<file path="src/rtl/pio_pkg.sv">
// Shared PIO definitions: FIFO join encodings, debug-flag bit positions and
// sizing helpers used by the FIFO pair and the top-level register decode.
package pio_pkg;

    typedef enum logic [1:0] {
        JOIN_NONE = 2'b00,
        JOIN_TX   = 2'b01,
        JOIN_RX   = 2'b10
    } join_e;

    localparam int unsigned FDBG_TX_OVER  = 0;
    localparam int unsigned FDBG_RX_UNDER = 1;
    localparam int unsigned FDBG_RX_STALL = 2;
    localparam int unsigned FDBG_TX_STALL = 3;
    localparam int unsigned FDBG_W        = 4;

    // Level width: must hold 0..2*depth inclusive.
    function automatic int unsigned level_w(input int unsigned depth);
        return $clog2(2 * depth) + 1;
    endfunction

    // The reserved encoding 2'b11 behaves like separate mode.
    function automatic join_e decode_join(input logic [1:0] raw);
        join_e j;
        case (raw)
            2'b01:   j = JOIN_TX;
            2'b10:   j = JOIN_RX;
            default: j = JOIN_NONE;
        endcase
        return j;
    endfunction

endpackage

</file>
<file path="src/rtl/pio_fifo_ctrl.sv">
// Pointer, level and full/empty control for one FIFO direction. Capacity,
// base offset and enable come from the join mode chosen by the parent.
module pio_fifo_ctrl
    import pio_pkg::*;
#(
    parameter  int unsigned DEPTH = 4,
    localparam int unsigned LW    = level_w(DEPTH),
    localparam int unsigned PW    = LW - 1
) (
    input  logic          i_clk,
    input  logic          i_reset,
    input  logic          i_clear,
    input  logic          i_en,
    input  logic [LW-1:0] i_cap,
    input  logic [PW-1:0] i_base,
    input  logic          i_push,
    input  logic          i_pull,
    output logic [PW-1:0] o_wr_idx_c,
    output logic [PW-1:0] o_rd_idx_c,
    output logic          o_push_ok_c,
    output logic          o_push_drop_c,
    output logic          o_pull_drop_c,
    output logic          o_full_c,
    output logic          o_empty_c,
    output logic [LW-1:0] o_level
);

    logic [PW-1:0] r_wr_ptr;
    logic [PW-1:0] r_rd_ptr;
    logic [LW-1:0] r_level;
    logic [LW-1:0] w_level_nxt;
    logic          w_full;
    logic          w_empty;
    logic          w_push_ok;
    logic          w_pull_ok;

    function automatic logic [PW-1:0] ptr_inc(input logic [PW-1:0] ptr,
                                              input logic [LW-1:0] cap);
        return (LW'(ptr) == cap - LW'(1)) ? '0 : ptr + PW'(1);
    endfunction

    // A disabled direction reports both full and empty so every access bounces.
    always_comb begin
        w_full    = !i_en || (r_level == i_cap);
        w_empty   = !i_en || (r_level == '0);
        w_push_ok = i_push && !w_full  && !i_clear;
        w_pull_ok = i_pull && !w_empty && !i_clear;
        w_level_nxt = r_level;
        if (w_push_ok && !w_pull_ok) begin
            w_level_nxt = r_level + LW'(1);
        end else if (!w_push_ok && w_pull_ok) begin
            w_level_nxt = r_level - LW'(1);
        end
    end

    always_ff @(posedge i_clk) begin
        if (i_reset || i_clear) begin
            r_wr_ptr <= '0;
            r_rd_ptr <= '0;
            r_level  <= '0;
        end else begin
            if (w_push_ok) begin
                r_wr_ptr <= ptr_inc(r_wr_ptr, i_cap);
            end
            if (w_pull_ok) begin
                r_rd_ptr <= ptr_inc(r_rd_ptr, i_cap);
            end
            r_level <= w_level_nxt;
        end
    end

    assign o_wr_idx_c    = i_base + r_wr_ptr;
    assign o_rd_idx_c    = i_base + r_rd_ptr;
    assign o_push_ok_c   = w_push_ok;
    assign o_push_drop_c = i_push && w_full  && !i_clear;
    assign o_pull_drop_c = i_pull && w_empty && !i_clear;
    assign o_full_c      = w_full;
    assign o_empty_c     = w_empty;
    assign o_level       = r_level;

endmodule

</file>
<file path="src/rtl/pio_fifo_pair.sv">
// PIO per-state-machine TX/RX FIFO pair sharing one storage array, with
// runtime join of all storage to one direction and sticky debug flags.
module pio_fifo_pair
    import pio_pkg::*;
#(
    parameter  int unsigned WIDTH = 32,
    parameter  int unsigned DEPTH = 4,
    localparam int unsigned LW    = level_w(DEPTH)
) (
    input  logic              i_clk,
    input  logic              i_reset,
    input  logic [1:0]        i_join,
    input  logic              i_clear,
    input  logic              i_sys_push,
    input  logic [WIDTH-1:0]  i_sys_din,
    input  logic              i_sys_pull,
    output logic [WIDTH-1:0]  o_sys_dout,
    input  logic              i_sm_pull,
    output logic [WIDTH-1:0]  o_sm_dout,
    input  logic              i_sm_push,
    input  logic [WIDTH-1:0]  i_sm_din,
    output logic              o_tx_full,
    output logic              o_tx_empty,
    output logic              o_rx_full,
    output logic              o_rx_empty,
    output logic [LW-1:0]     o_tx_level,
    output logic [LW-1:0]     o_rx_level,
    output logic [FDBG_W-1:0] o_flags,
    input  logic [FDBG_W-1:0] i_flag_clr
);

    localparam int unsigned   PW      = LW - 1;
    localparam logic [LW-1:0] CAP_ONE = LW'(DEPTH);
    localparam logic [LW-1:0] CAP_TWO = LW'(2 * DEPTH);
    localparam logic [PW-1:0] RX_BASE = PW'(DEPTH);

    join_e             r_mode;
    logic [WIDTH-1:0]  r_mem [2*DEPTH];
    logic [FDBG_W-1:0] r_flags;
    logic [FDBG_W-1:0] w_flag_set;

    logic          w_tx_en, w_rx_en;
    logic [LW-1:0] w_tx_cap, w_rx_cap;
    logic [PW-1:0] w_rx_base;
    logic [PW-1:0] w_tx_wr_idx, w_tx_rd_idx, w_rx_wr_idx, w_rx_rd_idx;
    logic          w_tx_push_ok, w_tx_push_drop, w_tx_pull_drop;
    logic          w_rx_push_ok, w_rx_push_drop, w_rx_pull_drop;
    logic          w_tx_full, w_tx_empty, w_rx_full, w_rx_empty;

    // Mode is registered; software pairs every join change with a clear.
    always_ff @(posedge i_clk) begin
        if (i_reset) begin
            r_mode <= JOIN_NONE;
        end else begin
            r_mode <= decode_join(i_join);
        end
    end

    always_comb begin
        w_tx_en   = (r_mode != JOIN_RX);
        w_rx_en   = (r_mode != JOIN_TX);
        w_tx_cap  = (r_mode == JOIN_TX) ? CAP_TWO : CAP_ONE;
        w_rx_cap  = (r_mode == JOIN_RX) ? CAP_TWO : CAP_ONE;
        w_rx_base = (r_mode == JOIN_RX) ? '0 : RX_BASE;
    end

    pio_fifo_ctrl #(.DEPTH(DEPTH)) u_tx_ctrl (
        .i_clk         (i_clk),
        .i_reset       (i_reset),
        .i_clear       (i_clear),
        .i_en          (w_tx_en),
        .i_cap         (w_tx_cap),
        .i_base        ('0),
        .i_push        (i_sys_push),
        .i_pull        (i_sm_pull),
        .o_wr_idx_c    (w_tx_wr_idx),
        .o_rd_idx_c    (w_tx_rd_idx),
        .o_push_ok_c   (w_tx_push_ok),
        .o_push_drop_c (w_tx_push_drop),
        .o_pull_drop_c (w_tx_pull_drop),
        .o_full_c      (w_tx_full),
        .o_empty_c     (w_tx_empty),
        .o_level       (o_tx_level)
    );

    pio_fifo_ctrl #(.DEPTH(DEPTH)) u_rx_ctrl (
        .i_clk         (i_clk),
        .i_reset       (i_reset),
        .i_clear       (i_clear),
        .i_en          (w_rx_en),
        .i_cap         (w_rx_cap),
        .i_base        (w_rx_base),
        .i_push        (i_sm_push),
        .i_pull        (i_sys_pull),
        .o_wr_idx_c    (w_rx_wr_idx),
        .o_rd_idx_c    (w_rx_rd_idx),
        .o_push_ok_c   (w_rx_push_ok),
        .o_push_drop_c (w_rx_push_drop),
        .o_pull_drop_c (w_rx_pull_drop),
        .o_full_c      (w_rx_full),
        .o_empty_c     (w_rx_empty),
        .o_level       (o_rx_level)
    );

    // At most one direction owns any entry, so the two writes never collide.
    always_ff @(posedge i_clk) begin
        if (w_tx_push_ok) begin
            r_mem[w_tx_wr_idx] <= i_sys_din;
        end
        if (w_rx_push_ok) begin
            r_mem[w_rx_wr_idx] <= i_sm_din;
        end
    end

    always_comb begin
        w_flag_set                = '0;
        w_flag_set[FDBG_TX_OVER]  = w_tx_push_drop;
        w_flag_set[FDBG_RX_UNDER] = w_rx_pull_drop;
        w_flag_set[FDBG_RX_STALL] = w_rx_push_drop;
        w_flag_set[FDBG_TX_STALL] = w_tx_pull_drop;
    end

    // New events take priority over a same-cycle clear request.
    always_ff @(posedge i_clk) begin
        if (i_reset) begin
            r_flags <= '0;
        end else begin
            r_flags <= (r_flags & ~i_flag_clr) | w_flag_set;
        end
    end

    assign o_sm_dout  = w_tx_empty ? '0 : r_mem[w_tx_rd_idx];
    assign o_sys_dout = w_rx_empty ? '0 : r_mem[w_rx_rd_idx];
    assign o_tx_full  = w_tx_full;
    assign o_tx_empty = w_tx_empty;
    assign o_rx_full  = w_rx_full;
    assign o_rx_empty = w_rx_empty;
    assign o_flags    = r_flags;

endmodule

</file>
<file path="config.mk">
export PLATFORM = ihp-sg13g2
export DESIGN_NAME = pio_fifo_pair
export DESIGN_NICKNAME = d
export VERILOG_FILES = /design/src/rtl/pio_pkg.sv /design/src/rtl/pio_fifo_ctrl.sv /design/src/rtl/pio_fifo_pair.sv
export SDC_FILE = /design/constraint.sdc
export NUM_CORES = 1
export LEC_CHECK = 0
export ABC_AREA = 1
export BUFFER_PORTS_ARGS = -buffer_cell sg13g2_buf_2
export CAP_MARGIN = 20
export CORE_ASPECT_RATIO = 2
export CORE_MARGIN = 18
export CORE_UTILIZATION = 55
export CTS_CLUSTER_SIZE = 7
export DETAILED_ROUTE_END_ITERATION = 7
export HOLD_SLACK_MARGIN = 0.03
export PLACE_DENSITY = 0.75
export RECOVER_POWER = 100
export SLEW_MARGIN = 20
export SYNTH_ARGS = -nofsm -noshare
export SYNTH_HDL_FRONTEND = slang
export SYNTH_SLANG_ARGS = --single-unit
</file>
<file path="constraint.sdc">
create_clock -name i_clk -period 1.82 [get_ports i_clk]
set_clock_uncertainty 0.15 [all_clocks]
set_input_delay 0 -clock i_clk [delete_from_list [all_inputs] [get_ports i_clk]]
set_output_delay 0 -clock i_clk [all_outputs]
set_load 0.05 [all_outputs]
</file>
<file path="ihp-sg13g2_excerpts/config.mk">
# Excerpt of ihp-sg13g2/config.mk
# A value set with ?= is a default, which the design's own settings replace.
export DONT_USE_CELLS += \
sg13g2_lgcp_1 \
sg13g2_sighold \
sg13g2_slgcp_1 \
sg13g2_dfrbp_2
export IO_PLACER_V ?= Metal2
export IO_PLACER_H ?= Metal3
export MIN_ROUTING_LAYER    ?= Metal2
export MAX_ROUTING_LAYER    ?= Metal5
</file>
<file path="ihp-sg13g2_excerpts/tech.lef">
# Excerpt of ihp-sg13g2/lef/sg13g2_tech.lef
LAYER Metal1
  TYPE ROUTING ;
  DIRECTION HORIZONTAL ;
  PITCH 0.42 ;
  WIDTH 0.16 ;
END Metal1
LAYER Metal2
  TYPE ROUTING ;
  DIRECTION VERTICAL ;
  PITCH 0.48 ;
  WIDTH 0.20 ;
END Metal2
LAYER Metal3
  TYPE ROUTING ;
  DIRECTION HORIZONTAL ;
  PITCH 0.42 ;
  WIDTH 0.20 ;
END Metal3
LAYER Metal4
  TYPE ROUTING ;
  DIRECTION VERTICAL ;
  PITCH 0.48 ;
  WIDTH 0.20 ;
END Metal4
LAYER Metal5
  TYPE ROUTING ;
  DIRECTION HORIZONTAL ;
  PITCH 0.42 ;
  WIDTH 0.20 ;
END Metal5
# Excerpt of ihp-sg13g2/lef/sg13g2_stdcell.lef
SITE CoreSite
  CLASS CORE ;
  SIZE 0.48 BY 3.78 ;
END CoreSite
</file>
<file path="ihp-sg13g2_excerpts/setRC.tcl">
# Excerpt of ihp-sg13g2/setRC.tcl
# Resistance in kohm and capacitance in pF, per um of wire. Final timing uses extracted values instead.
set_layer_rc -layer Metal2 -resistance 2.53519E-03 -capacitance 1.69121E-04
set_layer_rc -layer Metal3 -resistance 1.54329E-03 -capacitance 1.82832E-04
set_layer_rc -layer Metal4 -resistance 6.31424E-04 -capacitance 1.66454E-04
set_layer_rc -layer Metal5 -resistance 6.84051E-04 -capacitance 8.57431E-05
set_wire_rc -signal -resistance 2.07259E-03 -capacitance 1.73072E-04
set_wire_rc -clock -resistance 2.48603E-03 -capacitance 1.44812E-04
</file>
<file path="ihp-sg13g2_excerpts/cells.lib">
/* Parts of the Liberty data used for synthesis and timing (excerpt, values as in the source).
   Cells: for some kinds of gate, the type with the most instances after synthesis (run 1). Some
   cells of the worst setup path after synthesis (run 1) are included. Some of that path's arcs have
   their delay table, in full. Other cells, attributes and tables are omitted. */
/* ihp-sg13g2/lib/sg13g2_stdcell_typ_1p20V_25C.lib */
library (sg13g2_stdcell_typ_1p20V_25C) {
  delay_model : table_lookup;
  capacitive_load_unit (1,pf);
  leakage_power_unit : "1pW";
  time_unit : "1ns";
  voltage_unit : "1V";
  input_threshold_pct_fall : 50;
  input_threshold_pct_rise : 50;
  nom_temperature : 25;
  nom_voltage : 1.2;
  output_threshold_pct_fall : 50;
  output_threshold_pct_rise : 50;
  slew_lower_threshold_pct_fall : 20;
  slew_lower_threshold_pct_rise : 20;
  slew_upper_threshold_pct_fall : 80;
  slew_upper_threshold_pct_rise : 80;
  operating_conditions (sg13g2_stdcell_typ_1p20V_25C) {
    process : 1;
    temperature : 25;
    voltage : 1.2;
  }
  lu_table_template (TIMING_DELAY_7x7ds1) {
    variable_1 : input_net_transition;
    variable_2 : total_output_net_capacitance;
  }
  cell (sg13g2_a21oi_1) {
    area : 9.072;
    cell_leakage_power : 114.477;
    pin (Y) {
      direction : "output";
      function : "!((A1*A2)+B1)";
      max_capacitance : 0.3;
    }
    pin (A1) {
      direction : "input";
      capacitance : 0.00301392;
      rise_capacitance : 0.00298592;
      fall_capacitance : 0.00304192;
    }
    pin (A2) {
      direction : "input";
      capacitance : 0.00304949;
      rise_capacitance : 0.00309582;
      fall_capacitance : 0.00300316;
    }
    pin (B1) {
      direction : "input";
      capacitance : 0.00287829;
      rise_capacitance : 0.0029488;
      fall_capacitance : 0.00280779;
    }
  }
  cell (sg13g2_buf_16) {
    area : 45.36;
    pin (X) {
      direction : "output";
      function : "A";
      max_capacitance : 4.8;
      timing () {
        related_pin : "A";
        timing_sense : positive_unate;
        timing_type : combinational;
        cell_fall (TIMING_DELAY_7x7ds1) {
          index_1 ("0.0186, 0.0966, 0.174, 0.3294, 0.6408, 1.263, 2.5074");
          index_2 ("0.001, 0.3744, 0.624, 1.0368, 1.728, 2.88, 4.8");
          values ( \
            "0.0631229, 0.12956, 0.165312, 0.223308, 0.320019, 0.480939, 0.749005", \
            "0.100157, 0.167888, 0.203552, 0.261638, 0.358405, 0.519348, 0.78702", \
            "0.124746, 0.194519, 0.230303, 0.288416, 0.385101, 0.546034, 0.813954", \
            "0.160312, 0.234926, 0.270804, 0.328902, 0.425571, 0.586231, 0.854067", \
            "0.208986, 0.292811, 0.329244, 0.386726, 0.482565, 0.643289, 0.910704", \
            "0.26891, 0.367907, 0.406347, 0.464199, 0.560185, 0.719694, 0.985989", \
            "0.346639, 0.465055, 0.50836, 0.569306, 0.66554, 0.826143, 1.0922" \
          );
        }
      }
    }
    pin (A) {
      direction : "input";
      capacitance : 0.0170499;
      rise_capacitance : 0.0173358;
      fall_capacitance : 0.016764;
    }
  }
  cell (sg13g2_dfrbpq_1) {
    area : 48.9888;
    cell_leakage_power : 510.516;
    pin (Q) {
      direction : "output";
      function : "IQ";
      max_capacitance : 0.3;
      timing () {
        related_pin : "CLK";
        timing_sense : non_unate;
        timing_type : rising_edge;
        cell_rise (TIMING_DELAY_7x7ds1) {
          index_1 ("0.0186, 0.0966, 0.174, 0.3294, 0.6408, 1.263, 2.5074");
          index_2 ("0.001, 0.0234, 0.039, 0.0648, 0.108, 0.18, 0.3");
          values ( \
            "0.156312, 0.221556, 0.264872, 0.336742, 0.456284, 0.655461, 0.98727", \
            "0.193883, 0.259702, 0.303134, 0.374646, 0.494267, 0.693571, 1.02603", \
            "0.219552, 0.28525, 0.328671, 0.400172, 0.519756, 0.718981, 1.05283", \
            "0.258003, 0.323679, 0.367198, 0.438686, 0.558207, 0.75734, 1.0894", \
            "0.313349, 0.378983, 0.422406, 0.494019, 0.613563, 0.812697, 1.14462", \
            "0.389671, 0.455303, 0.498808, 0.570266, 0.689911, 0.889149, 1.22102", \
            "0.492522, 0.55849, 0.601935, 0.673454, 0.793027, 0.992345, 1.32417" \
          );
        }
      }
    }
    pin (CLK) {
      direction : "input";
      capacitance : 0.00276968;
      rise_capacitance : 0.00296935;
      fall_capacitance : 0.00253673;
    }
    pin (D) {
      direction : "input";
      capacitance : 0.00141962;
      rise_capacitance : 0.00140953;
      fall_capacitance : 0.00142972;
    }
    pin (RESET_B) {
      direction : "input";
      capacitance : 0.00508666;
      rise_capacitance : 0.00509659;
      fall_capacitance : 0.00507838;
    }
    ff (IQ,IQN) {
      clear : "RESET_B'";
      clocked_on : "CLK";
      next_state : "D";
    }
  }
  cell (sg13g2_nand3_1) {
    area : 9.072;
    pin (Y) {
      direction : "output";
      function : "!(A*B*C)";
      max_capacitance : 0.3;
      timing () {
        related_pin : "B";
        timing_sense : negative_unate;
        timing_type : combinational;
        cell_fall (TIMING_DELAY_7x7ds1) {
          index_1 ("0.0186, 0.0966, 0.174, 0.3294, 0.6408, 1.263, 2.5074");
          index_2 ("0.001, 0.0234, 0.039, 0.0648, 0.108, 0.18, 0.3");
          values ( \
            "0.0533148, 0.188643, 0.281644, 0.435409, 0.692412, 1.12095, 1.83511", \
            "0.0793009, 0.223065, 0.316535, 0.470481, 0.727995, 1.15692, 1.87092", \
            "0.0964369, 0.254611, 0.349713, 0.504202, 0.761771, 1.19054, 1.9057", \
            "0.119542, 0.308527, 0.411013, 0.569884, 0.82877, 1.25777, 1.97299", \
            "0.151558, 0.395689, 0.514605, 0.689952, 0.960926, 1.39386, 2.10871", \
            "0.19783, 0.52577, 0.675432, 0.886294, 1.19177, 1.65365, 2.38264", \
            "0.268195, 0.709684, 0.911292, 1.18024, 1.55747, 2.09096, 2.88425" \
          );
        }
      }
    }
    pin (A) {
      direction : "input";
      capacitance : 0.00287977;
      rise_capacitance : 0.00291574;
      fall_capacitance : 0.0028438;
    }
    pin (B) {
      direction : "input";
      capacitance : 0.00300949;
      rise_capacitance : 0.00311491;
      fall_capacitance : 0.00290407;
    }
    pin (C) {
      direction : "input";
      capacitance : 0.00297917;
      rise_capacitance : 0.00310025;
      fall_capacitance : 0.00285809;
    }
  }
  cell (sg13g2_nor2_1) {
    area : 7.2576;
    cell_leakage_power : 82.9235;
    pin (Y) {
      direction : "output";
      function : "!(A+B)";
      max_capacitance : 0.3;
    }
    pin (A) {
      direction : "input";
      capacitance : 0.00304068;
      rise_capacitance : 0.00301218;
      fall_capacitance : 0.00306918;
    }
    pin (B) {
      direction : "input";
      capacitance : 0.00291906;
      rise_capacitance : 0.00299277;
      fall_capacitance : 0.00284534;
    }
  }
  cell (sg13g2_o21ai_1) {
    area : 9.072;
    cell_leakage_power : 126.64;
    pin (Y) {
      direction : "output";
      function : "!((A1+A2)*B1)";
      max_capacitance : 0.3;
    }
    pin (A1) {
      direction : "input";
      capacitance : 0.00337155;
      rise_capacitance : 0.00346418;
      fall_capacitance : 0.00327892;
    }
    pin (A2) {
      direction : "input";
      capacitance : 0.0033406;
      rise_capacitance : 0.00352754;
      fall_capacitance : 0.00315366;
    }
    pin (B1) {
      direction : "input";
      capacitance : 0.00320963;
      rise_capacitance : 0.00329962;
      fall_capacitance : 0.00311964;
    }
  }
}
</file>
After elaboration in Yosys (flattened, before gate mapping)
Memory sizes are Yosys's and may differ from the RTL's. A register that Yosys moved wholly into a read port is not among the register bits.
Index checks and enable logic that the tools add are counted.

word-level totals
  logic and storage cells = 96
  output and inout bits = 80
  memories = 1
  bits in writable memories = 256
  register bits = 26

cells by class
  equality and inequality tests = 12
  muxes and demuxes = 20
  bitwise gates (word level) = 3
  reductions and logical operators = 40
  add/subtract/negate cells = 12

memories
  memory  depth  bits a word  read ports  clocked after memory_dff  write ports  line                 text
  r_mem   8      32           2           1                         2            pio_fifo_pair.sv:38  logic [WIDTH-1:0] r_mem [2*DEPTH];

operators with widths
  operator             count
  $mux 32              2
  $mux 4               6
  $mux 3               7
  $logic_and 1x1->1    20
  $eq 3x4->1           4
  $sub 4x1->4 const B  4
  $add 3x1->3 const B  4
  $logic_not 1->1      11
  $add 4x1->4 const B  2
  $eq 4x4->1           2
  $logic_not 4->1      2
  $add 3x3->3          2
  $logic_or 1x1->1     5
  $and 4x4->4          1
  $eq 2x1->1 const B   2
  $eq 2x2->1 const B   2
  $mux 1               4
  $not 4->4            1
  $or 4x4->4           1
  $pmux 2 s2           1
  $reduce_bool 2->1    2
  $ne 2x1->1 const B   1
  $ne 2x2->1 const B   1

Logic depth before layout (Yosys ltp)
Gate-level depths: netlist (run 1).

  word-level depth = 11
  mapped depth = 18
  mapped depth without buffers = 13

Modules after synthesis
From an unflattened synthesis (run 1), not the netlist that was laid out.

second synthesis, totals
  cell total of the unflattened synthesis = 3484
  area, all modules = 41415.4 um2

modules (own cells, without submodules)
  module         times used  area an instance (um2)  cells each
  pio_fifo_pair  1           38087.9                 3224
  pio_fifo_ctrl  2           1663.8                  130

Worst setup path after synthesis (run 1)
OpenSTA, ideal clock, no wires.

  path type = register to register
  from = register u_rx_ctrl.r_level[2], in the netlist u_rx_ctrl.o_level[2]
  to = memory r_mem[3][12]
  arrival = 1.432 ns
  stages on the path, launching flop included = 17
  slack = 0.113 ns
  setup time = 0.125 ns
  clock period less this slack = 1.707 ns
  path through = dfrbpq_1 > buf_8 > nand3_1 > nand3_1 > nand3_1 > buf_4 > nor2_2 > nand2_2 > nor2_2 > buf_8 > inv_8 > nand2_2 > buf_8 > inv_8 > buf_16 > nand2_2 > nand3_1

RTL lines
  item                    line                 text
  from (decl)             pio_fifo_ctrl.sv:30  logic [LW-1:0] r_level;
  from (signal assigned)  pio_fifo_ctrl.sv:68  r_level <= w_level_nxt;
  to (decl)               pio_fifo_pair.sv:38

Use of the excerpt's cells after synthesis (run 1)
cells by type
  cell type                      count  area of all instances (um2)
  a21oi_1                        452    4100.5
  o21ai_1                        389    3529.0
  nor2_1                         306    2220.8
  dfrbpq_1                       285    13961.8
  nand3_1                        149    1351.7
  buf_16                         2      90.7
  types not in the excerpt (24)  1033   8768.4
  all cells                      2616   34023.0

Cell delays on the worst setup path before layout (run 1)
OpenSTA, ideal clock, no wires.

launch
  path type = register to register
  clock arrival at the launching flip-flop = 0.0000 ns

arcs
  cell type  timing arc  edge in and out  input transition (ns)  load (pF)  arc delay (ns)  arrival at the output (ns)
  dfrbpq_1   CLK -> Q    rise -> rise     0.0000                 0.0587     0.3107          0.3107
  buf_8      A -> X      rise -> rise     0.2446                 0.0243     0.1442          0.4549
  nand3_1    B -> Y      rise -> fall     0.0361                 0.0057     0.0880          0.5429
  nand3_1    C -> Y      fall -> rise     0.0742                 0.0058     0.0690          0.6120
  nand3_1    A -> Y      rise -> fall     0.0536                 0.0036     0.0714          0.6834
  buf_4      A -> X      fall -> fall     0.0599                 0.0192     0.0950          0.7784
  nor2_2     B -> Y      fall -> rise     0.0309                 0.0175     0.0863          0.8647
  nand2_2    A -> Y      rise -> fall     0.0907                 0.0137     0.0804          0.9450
  nor2_2     B -> Y      fall -> rise     0.0639                 0.0087     0.0691          1.0142
  buf_8      A -> X      rise -> rise     0.0611                 0.0369     0.0906          1.1048
  inv_8      A -> Y      rise -> fall     0.0335                 0.0252     0.0269          1.1317
  nand2_2    A -> Y      fall -> rise     0.0185                 0.0087     0.0316          1.1633
  buf_8      A -> X      rise -> rise     0.0439                 0.0405     0.0837          1.2469
  inv_8      A -> Y      rise -> fall     0.0345                 0.0478     0.0347          1.2817
  buf_16     A -> X      fall -> fall     0.0269                 0.0550     0.0767          1.3584
  nand2_2    A -> Y      fall -> rise     0.0264                 0.0029     0.0252          1.3836
  nand3_1    A -> Y      rise -> fall     0.0246                 0.0014     0.0485          1.4321

at the end point
  arrival = 1.4321 ns
  data required time = 1.5451 ns
  slack = 0.1130 ns

==> flow_summary.yaml, run 1 <==
run:
  drv.max_cap_violation_count: 0
floorplan:
  core-area_um2: 60900
  num_rows: 92
  num_tap_cells: 0
  chipWidth_um: 212
  die_h_um: 388
  io_pins: 157
  dieArea_um2: 82200
  start_util_pct: 55.8
worst_setup_path:
  cp-startpoint: "r_mode[1]$_SDFF_PP0_"
  crit_path_max_fanout: 8
  critical_path.cell_chain: "inv_4 -> nand3_1 -> buf_1 -> nand2_1 -> nor2b_1 -> nor3_2 -> nand3_1 -> buf_1 -> nor2_2 -> buf_8 -> nor2_2 -> buf_8 -> buf_8 -> nand2_1 -> nand3_1"
  cp.arrival_ps: 1830
  worstSetupPathType: "flip-flop to flip-flop"
  startpoint_type: "flip-flop"
  end_kind: "flip-flop"
  cp.required_ps: 1820
  r2r_start: "r_mode[1]$_SDFF_PP0_"
  critical-path-max-stage-delay_ps: 200
  cp_slowest_cell: "dfrbpq_2"
global_route:
  antenna_found_initial: 0
  grt_usage_pct: 15.5
  grt_max_degree: 9
  overflow: 0
  grt_pass1_vias: 19400
  grt_pass1_wl_mm: 144
placement:
  dpl.hpwl_mm: 75.7
  port_buffers: 156
  gp_congestion: 0.536
  dpl_cell_area_um2: 38400
  dp_slack_ps: -51.5
  dp.cells: 3135
yosys:
  ys_seq_elements: 285
  synthFlopType: "dfrbpq_1"
  yosys.cell_types.count: 30
  yosysSeqAreaShare_pct: 41.0
  synthCells: 2616
  syn_area_um2: 34000
  synth_area_per_cell_um2: 13.0
  synth_warnings: 1
final_layout:
  regArea_um2: 14000
  area_delta_synth_final_pct: 27.2
  nets: 3373
  multi_input_area_um2: 15800
  drive_gt1_share_pct: 14.4
  layout.cells.non_filler: 3302
  diodes: 0
  final_util_pct: 71.0
  n_fill_cell: 2978
  stdcell_area_um2: 43300
pwr:
  p_leak_nw: 1400
  swShare_pct: 21.5
  power.share.clock_pct: 35.3
  p_int_mw: 14.9
  vdd_drop_max_v: 0.00827
  cellPowerDensity_nw_per_um2: 438
  seqPwrFrac_pct: 51.7
  p_total_mw: 18.9
  combPwrFrac_pct: 13.0
  switchingPower_mw: 4.07
cts:
  clock_sinks: 285
  path_clk_slew_ps: 20
  clockBufferDepth: 3
  htree_num_levels: 3
  clkLatencyLatePin_ps: 280
  cts_tree: "done"
  cts_buffers: 50
  clock-root-buffer: "buf_16"
routing:
  firstDrtPassIters: 5
  drc_errors: 0
  highest_layer: "Metal5"
  via_count: 21600
  drt-total-wl_mm: 98.1
  vias_per_cell: 6.55
  ant_nets: 0
  drt-metal2-wl_mm: 47.7
  wl_metal4_mm: 14.0
  drt_iter0_drc: 2114
  wl_per_cell_um: 29.7
  routed-wl-metal3_mm: 36.2
timing:
  drv_fanout: 0
  fin_crit_sh_pct: 101
  tightest_slew_ps: 356
  max_slew_margin_pct: 85.8
  drv_slew: 0
  worst_slack_ps: -11.8
  fmax_mhz: 546
  hold_viol_final: 0
  fin_crit_ps: 1830
  grt_setup_unrepaired: "true"
  setup_viol: 1
worst_hold_path:
  hold_path_startpoint: "i_reset"
  hold_path.class: "primary input to flip-flop"
status:
  violations: "setup timing"
  outcome: "complete, but fails checks"
layout make-up:
class	count	share of cell area [%]
Clock buffer	57	5.98
Clock inverter	1	0.0168
Inverter	265	3.49
Multi-Input combinational cell	1774	36.5
Sequential cell	285	32.3
Tie cell	285	4.78
Timing Repair Buffer	635	16.9
state kept, by name, summed over array words and instances, names as in the netlist, named ones only:
signal,count
u_tx_ctrl.r_rd_ptr,3
o_flags,4
u_rx_ctrl.o_level,4
r_mode,2
u_rx_ctrl.r_rd_ptr,3
r_mem,256
u_tx_ctrl.r_wr_ptr,3
u_tx_ctrl.o_level,4
u_rx_ctrl.r_wr_ptr,3
logic make-up after synthesis:
| kind of cell | Yosys count | synth area share, % |
|---|---|---|
| buffers and inverters | 556 | 12.8 |
| xor gates and xnor gates | 6 | 0.256 |
| AOI/OAI and AO/OA | 949 | 26.3 |
| and+or+nand+nor | 819 | 19.6 |
| DFF | 285 | 41.0 |
| other | 1 | 0.0213 |
worst max-delay path, delay by kind of cell (launching register included):
family	cells	cell delay, ps
and+or+nand+nor	9	790
buffers and inverters	6	540
DFF	1	200
what timing repair did:
action / 4_1_cts / 5_1_grt
setup endpoints to repair: 95 / 292
pin swaps: 4 / 26
hold endpoints to repair: 277 / 0
setup buffers: 3 / 21
hold buffers: 85 / 0
resized for setup: 30 / 140
cloned: 0 / 0
power groups by stage:
stage	Sequential [mW]	Clock, mW	Combinational, mW
floorplan	9.70	0	1.53
global placement	9.82	0	2.13
detailed placement	9.84	0	2.19
CTS	9.79	6.68	2.34
global route	9.85	6.92	2.69
finish	9.79	6.69	2.46
layout by cell type, fill, tap and decap left out, drive strengths merged, types with 11 or more instances in the layout:
master / instances
a22oi: 65
nor2b: 11
nand2: 269
nand3: 149
a21oi: 452
tiehi: 285
nor2: 314
buf: 607
a221oi: 43
inv: 266
dlygate4sd3: 85
and3: 30
nand4: 22
nor3: 14
dfrbpq: 285
o21ai: 389
synthesized netlist by cell type (4+ instances only):
cell type,count,area share (%)
inv_2,5,0.11
nand4_1,22,0.70
buf_2,70,1.9
nand2b_1,7,0.19
buf_8,21,1.5
nand3_1,149,4.0
nor3_1,12,0.32
xnor2_1,4,0.17
and3_1,30,1.1
nand2_2,27,0.86
buf_4,27,1.2
inv_1,256,4.1
buf_1,171,3.6
o21ai_1,389,10
a221oi_1,43,1.8
nand2_1,242,5.2
nor2_2,8,0.26
nor2b_1,11,0.29
a21oi_1,452,12
a22oi_1,65,2.1
nor2_1,306,6.5
dfrbpq_1,285,41
final timing paths:
path	end	slack, ps	cells after the start
setup / recovery	r_mem[2][6]$_DFFE_PP_	-10	15
hold / removal	o_flags[1]$_SDFF_PP0_	140	3
setup reg to reg	r_mem[2][6]$_DFFE_PP_	-10	15
hold reg to reg	r_mem[1][29]$_DFFE_PP_	160	2
routing by layer:
| layer | track usage (%) | vias to the layer above |
|---|---|---|
| Metal3 | 20.0 | 1657 |
| Metal2 | 41.9 | 9866 |
| Metal5 | 0 | - |
| Metal1 | - | 10100 |
| Metal4 | 3.01 | 28 |
metrics by stage:
stage	hold slack [ps]	setup TNS, ps
2_1_floorplan	-92.1	0
3_3_place_gp	-22.2	0
3_5_place_dp	-18.4	-154
4_1_cts	66.6	0
5_1_grt	90.9	-3030
6_report	139	-11.8
(Power assumes the default switching activity.)
==> run 2, diff against run 1 <==
==> constraint.sdc (replaced) <==
create_clock -name i_clk -period 1.82 [get_ports i_clk]
set_clock_uncertainty 0.15 [all_clocks]
set_input_delay 0 -clock i_clk [delete_from_list [all_inputs] [get_ports i_clk]]
set_output_delay 0 -clock i_clk [all_outputs]
set_load 0.01 [all_outputs]
==> run 2 against run 1 <==
Net effect:
- the run now ends clean
- combinational power is 14% lower
- worst hold slack better by 16 ps
- final cell count is 0.24% higher
- sequential share of layout area hardly changed
- first-iteration DRC count is 3.2% lower
- critical path type unchanged
- critical endpoint is now r_mem[5][17]$_DFFE_PP_
- highest routed layer unchanged
==> flow_summary.yaml, run 2 (synthesized netlist as in run 1, its figures left out) <==
routing:
  wl_per_cell_um: 29.8
  drt-total-wl_mm: 98.7
  drt_iter0_drc: 2047
  drc_errors: 0
  firstDrtPassIters: 5
  vias_per_cell: 6.48
  ant_nets: 0
  via_count: 21400
final_layout:
  n_fill_cell: 2945
  drive_gt1_share_pct: 15.0
  layout_common_cells: "a21oi_1 (451), o21ai_1 (389), nor2_1 (299), tiehi (285), dfrbpq_1 (281)"
  largest_register_ffs: 256
  area_delta_synth_final_pct: 26.9
  nets: 3381
  largest-register: "r_mem"
  diodes: 0
  stdcell_area_um2: 43200
  layout_commonest_cell: "a21oi_1"
placement:
  gp_congestion: 0.541
  dpl.hpwl_mm: 75.6
  dp_slack_ps: -84.9
  port_buffers: 156
  dpl_cell_area_um2: 38300
global_route:
  antenna_found_initial: 0
  grt_pass1_vias: 19500
  grt_max_degree: 9
  grt_pass1_wl_mm: 145
  grt_usage_pct: 15.5
  overflow: 0
status:
  outcome: "completed"
timing:
  fin_crit_ps: 1790
  setup_viol: 0
  fin_crit_sh_pct: 98.3
  drv_fanout: 0
  max_slew_margin_pct: 85.8
  worst_slack_ps: 31.0
  tightest_slew_ps: 356
  tns_ps: 0
  grt_setup_unrepaired: "true"
  hold_viol_final: 0
  drv_slew: 0
  fmax_mhz: 559
pwr:
  cellPowerDensity_nw_per_um2: 432
  vdd_drop_max_v: 0.0204
  p_leak_nw: 1410
floorplan:
  num_rows: 92
  io_pins: 157
  core-area_um2: 60900
  chipWidth_um: 212
  start_util_pct: 55.8
  dieArea_um2: 82200
  num_tap_cells: 0
  die_h_um: 388
worst_setup_path:
  cp.arrival_ps: 1790
  end_kind: "flip-flop"
  critical-path-max-stage-delay_ps: 190
  r2r_start: "r_mode[1]$_SDFF_PP0_"
  regToRegSetupSlack_ps: 30
  startpoint_type: "flip-flop"
  cp_slowest_cell: "dfrbpq_2"
  cp-startpoint: "r_mode[1]$_SDFF_PP0_"
  critical_path.cell_chain: "inv_2 -> nand2_2 -> nand2_2 -> nand3_1 -> nand3b_1 -> buf_4 -> nor2_2 -> nand3_1 -> buf_8 -> buf_4 -> buf_4 -> o21ai_1 -> o21ai_1 -> o21ai_1"
  crit_path_max_fanout: 7
  cp.required_ps: 1820
  worstSetupPathType: "flip-flop to flip-flop"
cts:
  clock_sinks: 285
  cts_buffers: 50
  clkLatencyLatePin_ps: 280
  htree_num_levels: 3
  clockBufferDepth: 3
  clock-root-buffer: "buf_16"
  path_clk_slew_ps: 20
  cts_tree: "done"
worst_hold_path:
  hold_path.class: "flip-flop to flip-flop"
  hold_path_startpoint: "r_mem[0][2]$_DFFE_PP_"
run:
  drv.max_cap_violation_count: 0
[run 2: layout make-up]
class | count | area, um2 | share of cell area, %
clock buffer | 57 | 2590 | 5.99
tie | 285 | 2070 | 4.79
inverter | 265 | 1510 | 3.49
clock inverter | 1 | 7.26 | 0.0168
sequential | 285 | 14000 | 32.3
timing repair buffer | 643 | 7260 | 16.8
multi-input combinational | 1774 | 15800 | 36.6
[run 2: where the power goes]
part           switching (mW)  internal, mW
logic                    1.26         0.861
registers               0.386          9.40
clock network            2.19          4.55
total                    3.83          14.8
[run 2: through the flow]
step	utilization [%]	total power, mW	cells	hold slack, ps
2_1_floorplan	-	11.0	2900	-92.1
5_1_grt	70.9	19.1	3310	143
6_report	70.9	18.6	3310	155
3_3_place_gp	62.8	11.7	3131	-23.9
4_1_cts	69.5	18.5	3280	85.7
3_5_place_dp	62.8	11.7	3133	-22.0
[run 2: path summary, 6_finish.rpt]
kind | endpoint | cells past startpoint
setup / recovery | r_mem[5][17]$_DFFE_PP_ | 14
setup reg to reg | r_mem[5][17]$_DFFE_PP_ | 14
hold / removal | r_mem[0][2]$_DFFE_PP_ | 2
hold reg to reg | r_mem[0][2]$_DFFE_PP_ | 2
[run 2: metal layers]
| layer | GRT usage (%) | up-vias | wire length, um |
|---|---|---|---|
| Metal5 | 0 | - | 135 |
| Metal4 | 2.80 | 30 | 13400 |
| Metal3 | 20.7 | 1623 | 37500 |
| Metal2 | 41.3 | 9680 | 47600 |
| Metal1 | - | 10100 | - |
[run 2: worst max-delay path: cells and delay by family, from the launching register on]
kind,cells,cell delay [ps]
AND/OR/NAND/NOR,6,580
buffers and inverters,5,500
flip-flops,1,190
AO/OA/AOI/OAI,3,230
[run 2: what timing repair did]
| action | in CTS | in global routing |
|---|---|---|
| resized for setup | 17 | 145 |
| cloned | 0 | 0 |
| setup buffers | 5 | 31 |
| hold buffers | 84 | 0 |
| endpoints found under the hold margin | 276 | 0 |
| pin swaps | 5 | 27 |
| endpoints found under the setup margin | 118 | 271 |
==> run 3, diff against run 2 <==
--- a/config.mk
+++ b/config.mk
@@ -10,11 +10,11 @@
 export CAP_MARGIN = 20
 export CORE_ASPECT_RATIO = 2
 export CORE_MARGIN = 18
-export CORE_UTILIZATION = 55
+export CORE_UTILIZATION = 40
+export CTS_BUF_LIST = sg13g2_buf_2
 export CTS_CLUSTER_SIZE = 7
 export DETAILED_ROUTE_END_ITERATION = 7
 export HOLD_SLACK_MARGIN = 0.03
-export PLACE_DENSITY = 0.75
 export RECOVER_POWER = 100
 export SLEW_MARGIN = 20
 export SYNTH_ARGS = -nofsm -noshare
==> run 3 against run 2 <==
Net effect:
- the run now ends with fanout limit, setup timing unresolved
- non-clock buffer count grew 213
- critical path depth rose by 4
- via count grew 6.6%
- wire length is 9.5% higher
- critical path type unchanged
==> flow_summary.yaml, run 3 (synthesized netlist as in run 1, its figures left out) <==
final_layout:
  area_delta_synth_final_pct: 40.3
  layout_common_cells: "a21oi_1 (410), o21ai_1 (389), buf_2 (326), tiehi (285), nor2_1 (283)"
  largest-register: "r_mem"
  layout_commonest_cell: "a21oi_1"
  largest_register_ffs: 256
  n_fill_cell: 4705
  diodes: 0
  drive_gt1_share_pct: 20.2
  nets: 3626
cts:
  cts_buffers: 82
  htree_num_levels: 4
  clock_sinks: 285
  clockBufferDepth: 3
  clkLatencyLatePin_ps: 580
  path_clk_slew_ps: 60
  cts_tree: "done"
  clock-root-buffer: "buf_2"
routing:
  drt-metal2-wl_mm: 54.8
  firstDrtPassIters: 5
  routed-wl-metal3_mm: 39.7
  vias_per_cell: 6.37
  drt-total-wl_mm: 108
  ant_nets: 0
  drc_errors: 0
  via_count: 22900
  wl_per_cell_um: 30.1
  drt_iter0_drc: 2318
  highest_layer: "Metal5"
  wl_metal4_mm: 13.6
pwr:
  swShare_pct: 23.5
  power.share.clock_pct: 18.9
  seqPwrFrac_pct: 64.3
  vdd_drop_max_v: 0.0139
  p_leak_nw: 2630
  p_int_mw: 11.6
  switchingPower_mw: 3.55
  combPwrFrac_pct: 16.8
  cellPowerDensity_nw_per_um2: 317
worst_setup_path:
  critical_path.cell_chain: "buf_2 -> buf_1 -> buf_1 -> nand2_2 -> nand2_2 -> buf_1 -> nand3_1 -> nand3b_1 -> buf_4 -> buf_1 -> nor2_2 -> nand3_1 -> nand2_2 -> buf_8 -> buf_16 -> buf_16 -> nor2_1 -> a21oi_1"
  critical-path-max-stage-delay_ps: 200
  crit_buf_inv: 9
  worstSetupPathType: "flip-flop to flip-flop"
  cp_slowest_cell: "dfrbpq_2"
  end_kind: "flip-flop"
  cp.arrival_ps: 2300
  cp.required_ps: 2090
  crit_path_max_fanout: 8
  startpoint_type: "flip-flop"
  crit_family: "buffers and inverters"
  path_common_cell: "buf_1"
timing:
  worst_slack_ps: -211
  fin_crit_ps: 2030
  grt_setup_unrepaired: "true"
  fin_crit_sh_pct: 112
  max_slew_margin_pct: 85.8
  hold_ws_ps: 164
  fmax_mhz: 492
  tns_ps: -29340
  drv_fanout: 1
  tightest_slew_ps: 357
  hold_viol_final: 0
  setup_viol: 290
  drv_slew: 0
run:
  drv.max_cap_violation_count: 0
placement:
  port_buffers: 156
  gp_congestion: 0.511
  dpl.hpwl_mm: 79.3
  dp_slack_ps: -405
floorplan:
  dieArea_um2: 109000
  num_tap_cells: 0
  chipWidth_um: 242
  start_util_pct: 40.5
  die_h_um: 448
  num_rows: 108
  core-area_um2: 84100
  io_pins: 157
global_route:
  grt_pass1_wl_mm: 154
  antenna_found_initial: 1
  grt_usage_pct: 12.6
  grt_max_degree: 17
  overflow: 0
  grt_pass1_vias: 20500
status:
  violations: "fanout limit, setup timing"
  outcome: "complete, but fails checks"
worst_hold_path:
  hold_path.class: "flip-flop to flip-flop"
-- run 3: power groups by stage --
stage	combinational (mW)	sequential [mW]	clock, mW
finish	2.54	9.73	2.87
floorplan	1.28	9.68	0
global route	2.80	9.77	3.13
global placement	1.87	9.84	0
detailed placement	1.91	9.86	0
CTS	2.35	9.72	2.82
-- run 3: final timing paths --
path	startpoint	depth (start not counted)	to	slack [ps]
setup / recovery	r_mode[0]$_SDFF_PP0_	18	r_mem[6][14]$_DFFE_PP_	-210
hold reg to reg	r_mem[1][25]$_DFFE_PP_	2	r_mem[1][25]$_DFFE_PP_	160
setup reg to reg	r_mode[0]$_SDFF_PP0_	18	r_mem[6][14]$_DFFE_PP_	-210
hold / removal	r_mem[1][25]$_DFFE_PP_	2	r_mem[1][25]$_DFFE_PP_	160
-- run 3: layer usage --
| layer | GRT usage [%] | vias up |
|---|---|---|
| Metal5 | 0 | - |
| Metal4 | 2.41 | 20 |
| Metal3 | 16.6 | 1588 |
| Metal2 | 33.0 | 10600 |
| Metal1 | - | 10600 |
-- run 3: worst min-delay path: cells and delay by family, from the launching register on --
kind | cells | cell delay, ps
flip-flops | 1 | 200
AND/OR/NAND/NOR | 1 | 60
AO/OA/AOI/OAI | 1 | 30
-- run 3: final cells by class --
type                            instances  area, um2  share of cell area, %
Clock buffer                           97        880                   1.84
Clock inverter                         26        145                  0.304
Inverter                              265       1590                   3.32
Multi-Input combinational cell       1774      16100                   33.7
Sequential cell                       285      14000                   29.3
Tie cell                              285       2070                   4.33
Timing Repair Buffer                  856      13000                   27.2
-- run 3: repair_timing --
action	4_1_cts	5_1_grt
hold endpoints to repair	285	2
pin swaps	46	78
endpoints found under the setup margin	218	319
setup buffers	79	88
gates resized for setup	329	342
hold buffers	177	1
-- run 3: per-stage QoR --
step                cells  utilization (%)  total power, mW  area, um2
floorplan            2900                -             11.0      36100
global placement     3133             45.2             11.7      38000
detailed placement   3133             45.2             11.8      38000
CTS                  3512             53.2             14.9      44700
global route         3588             56.8             15.7      47700
finish               3588             56.8             15.1      47700
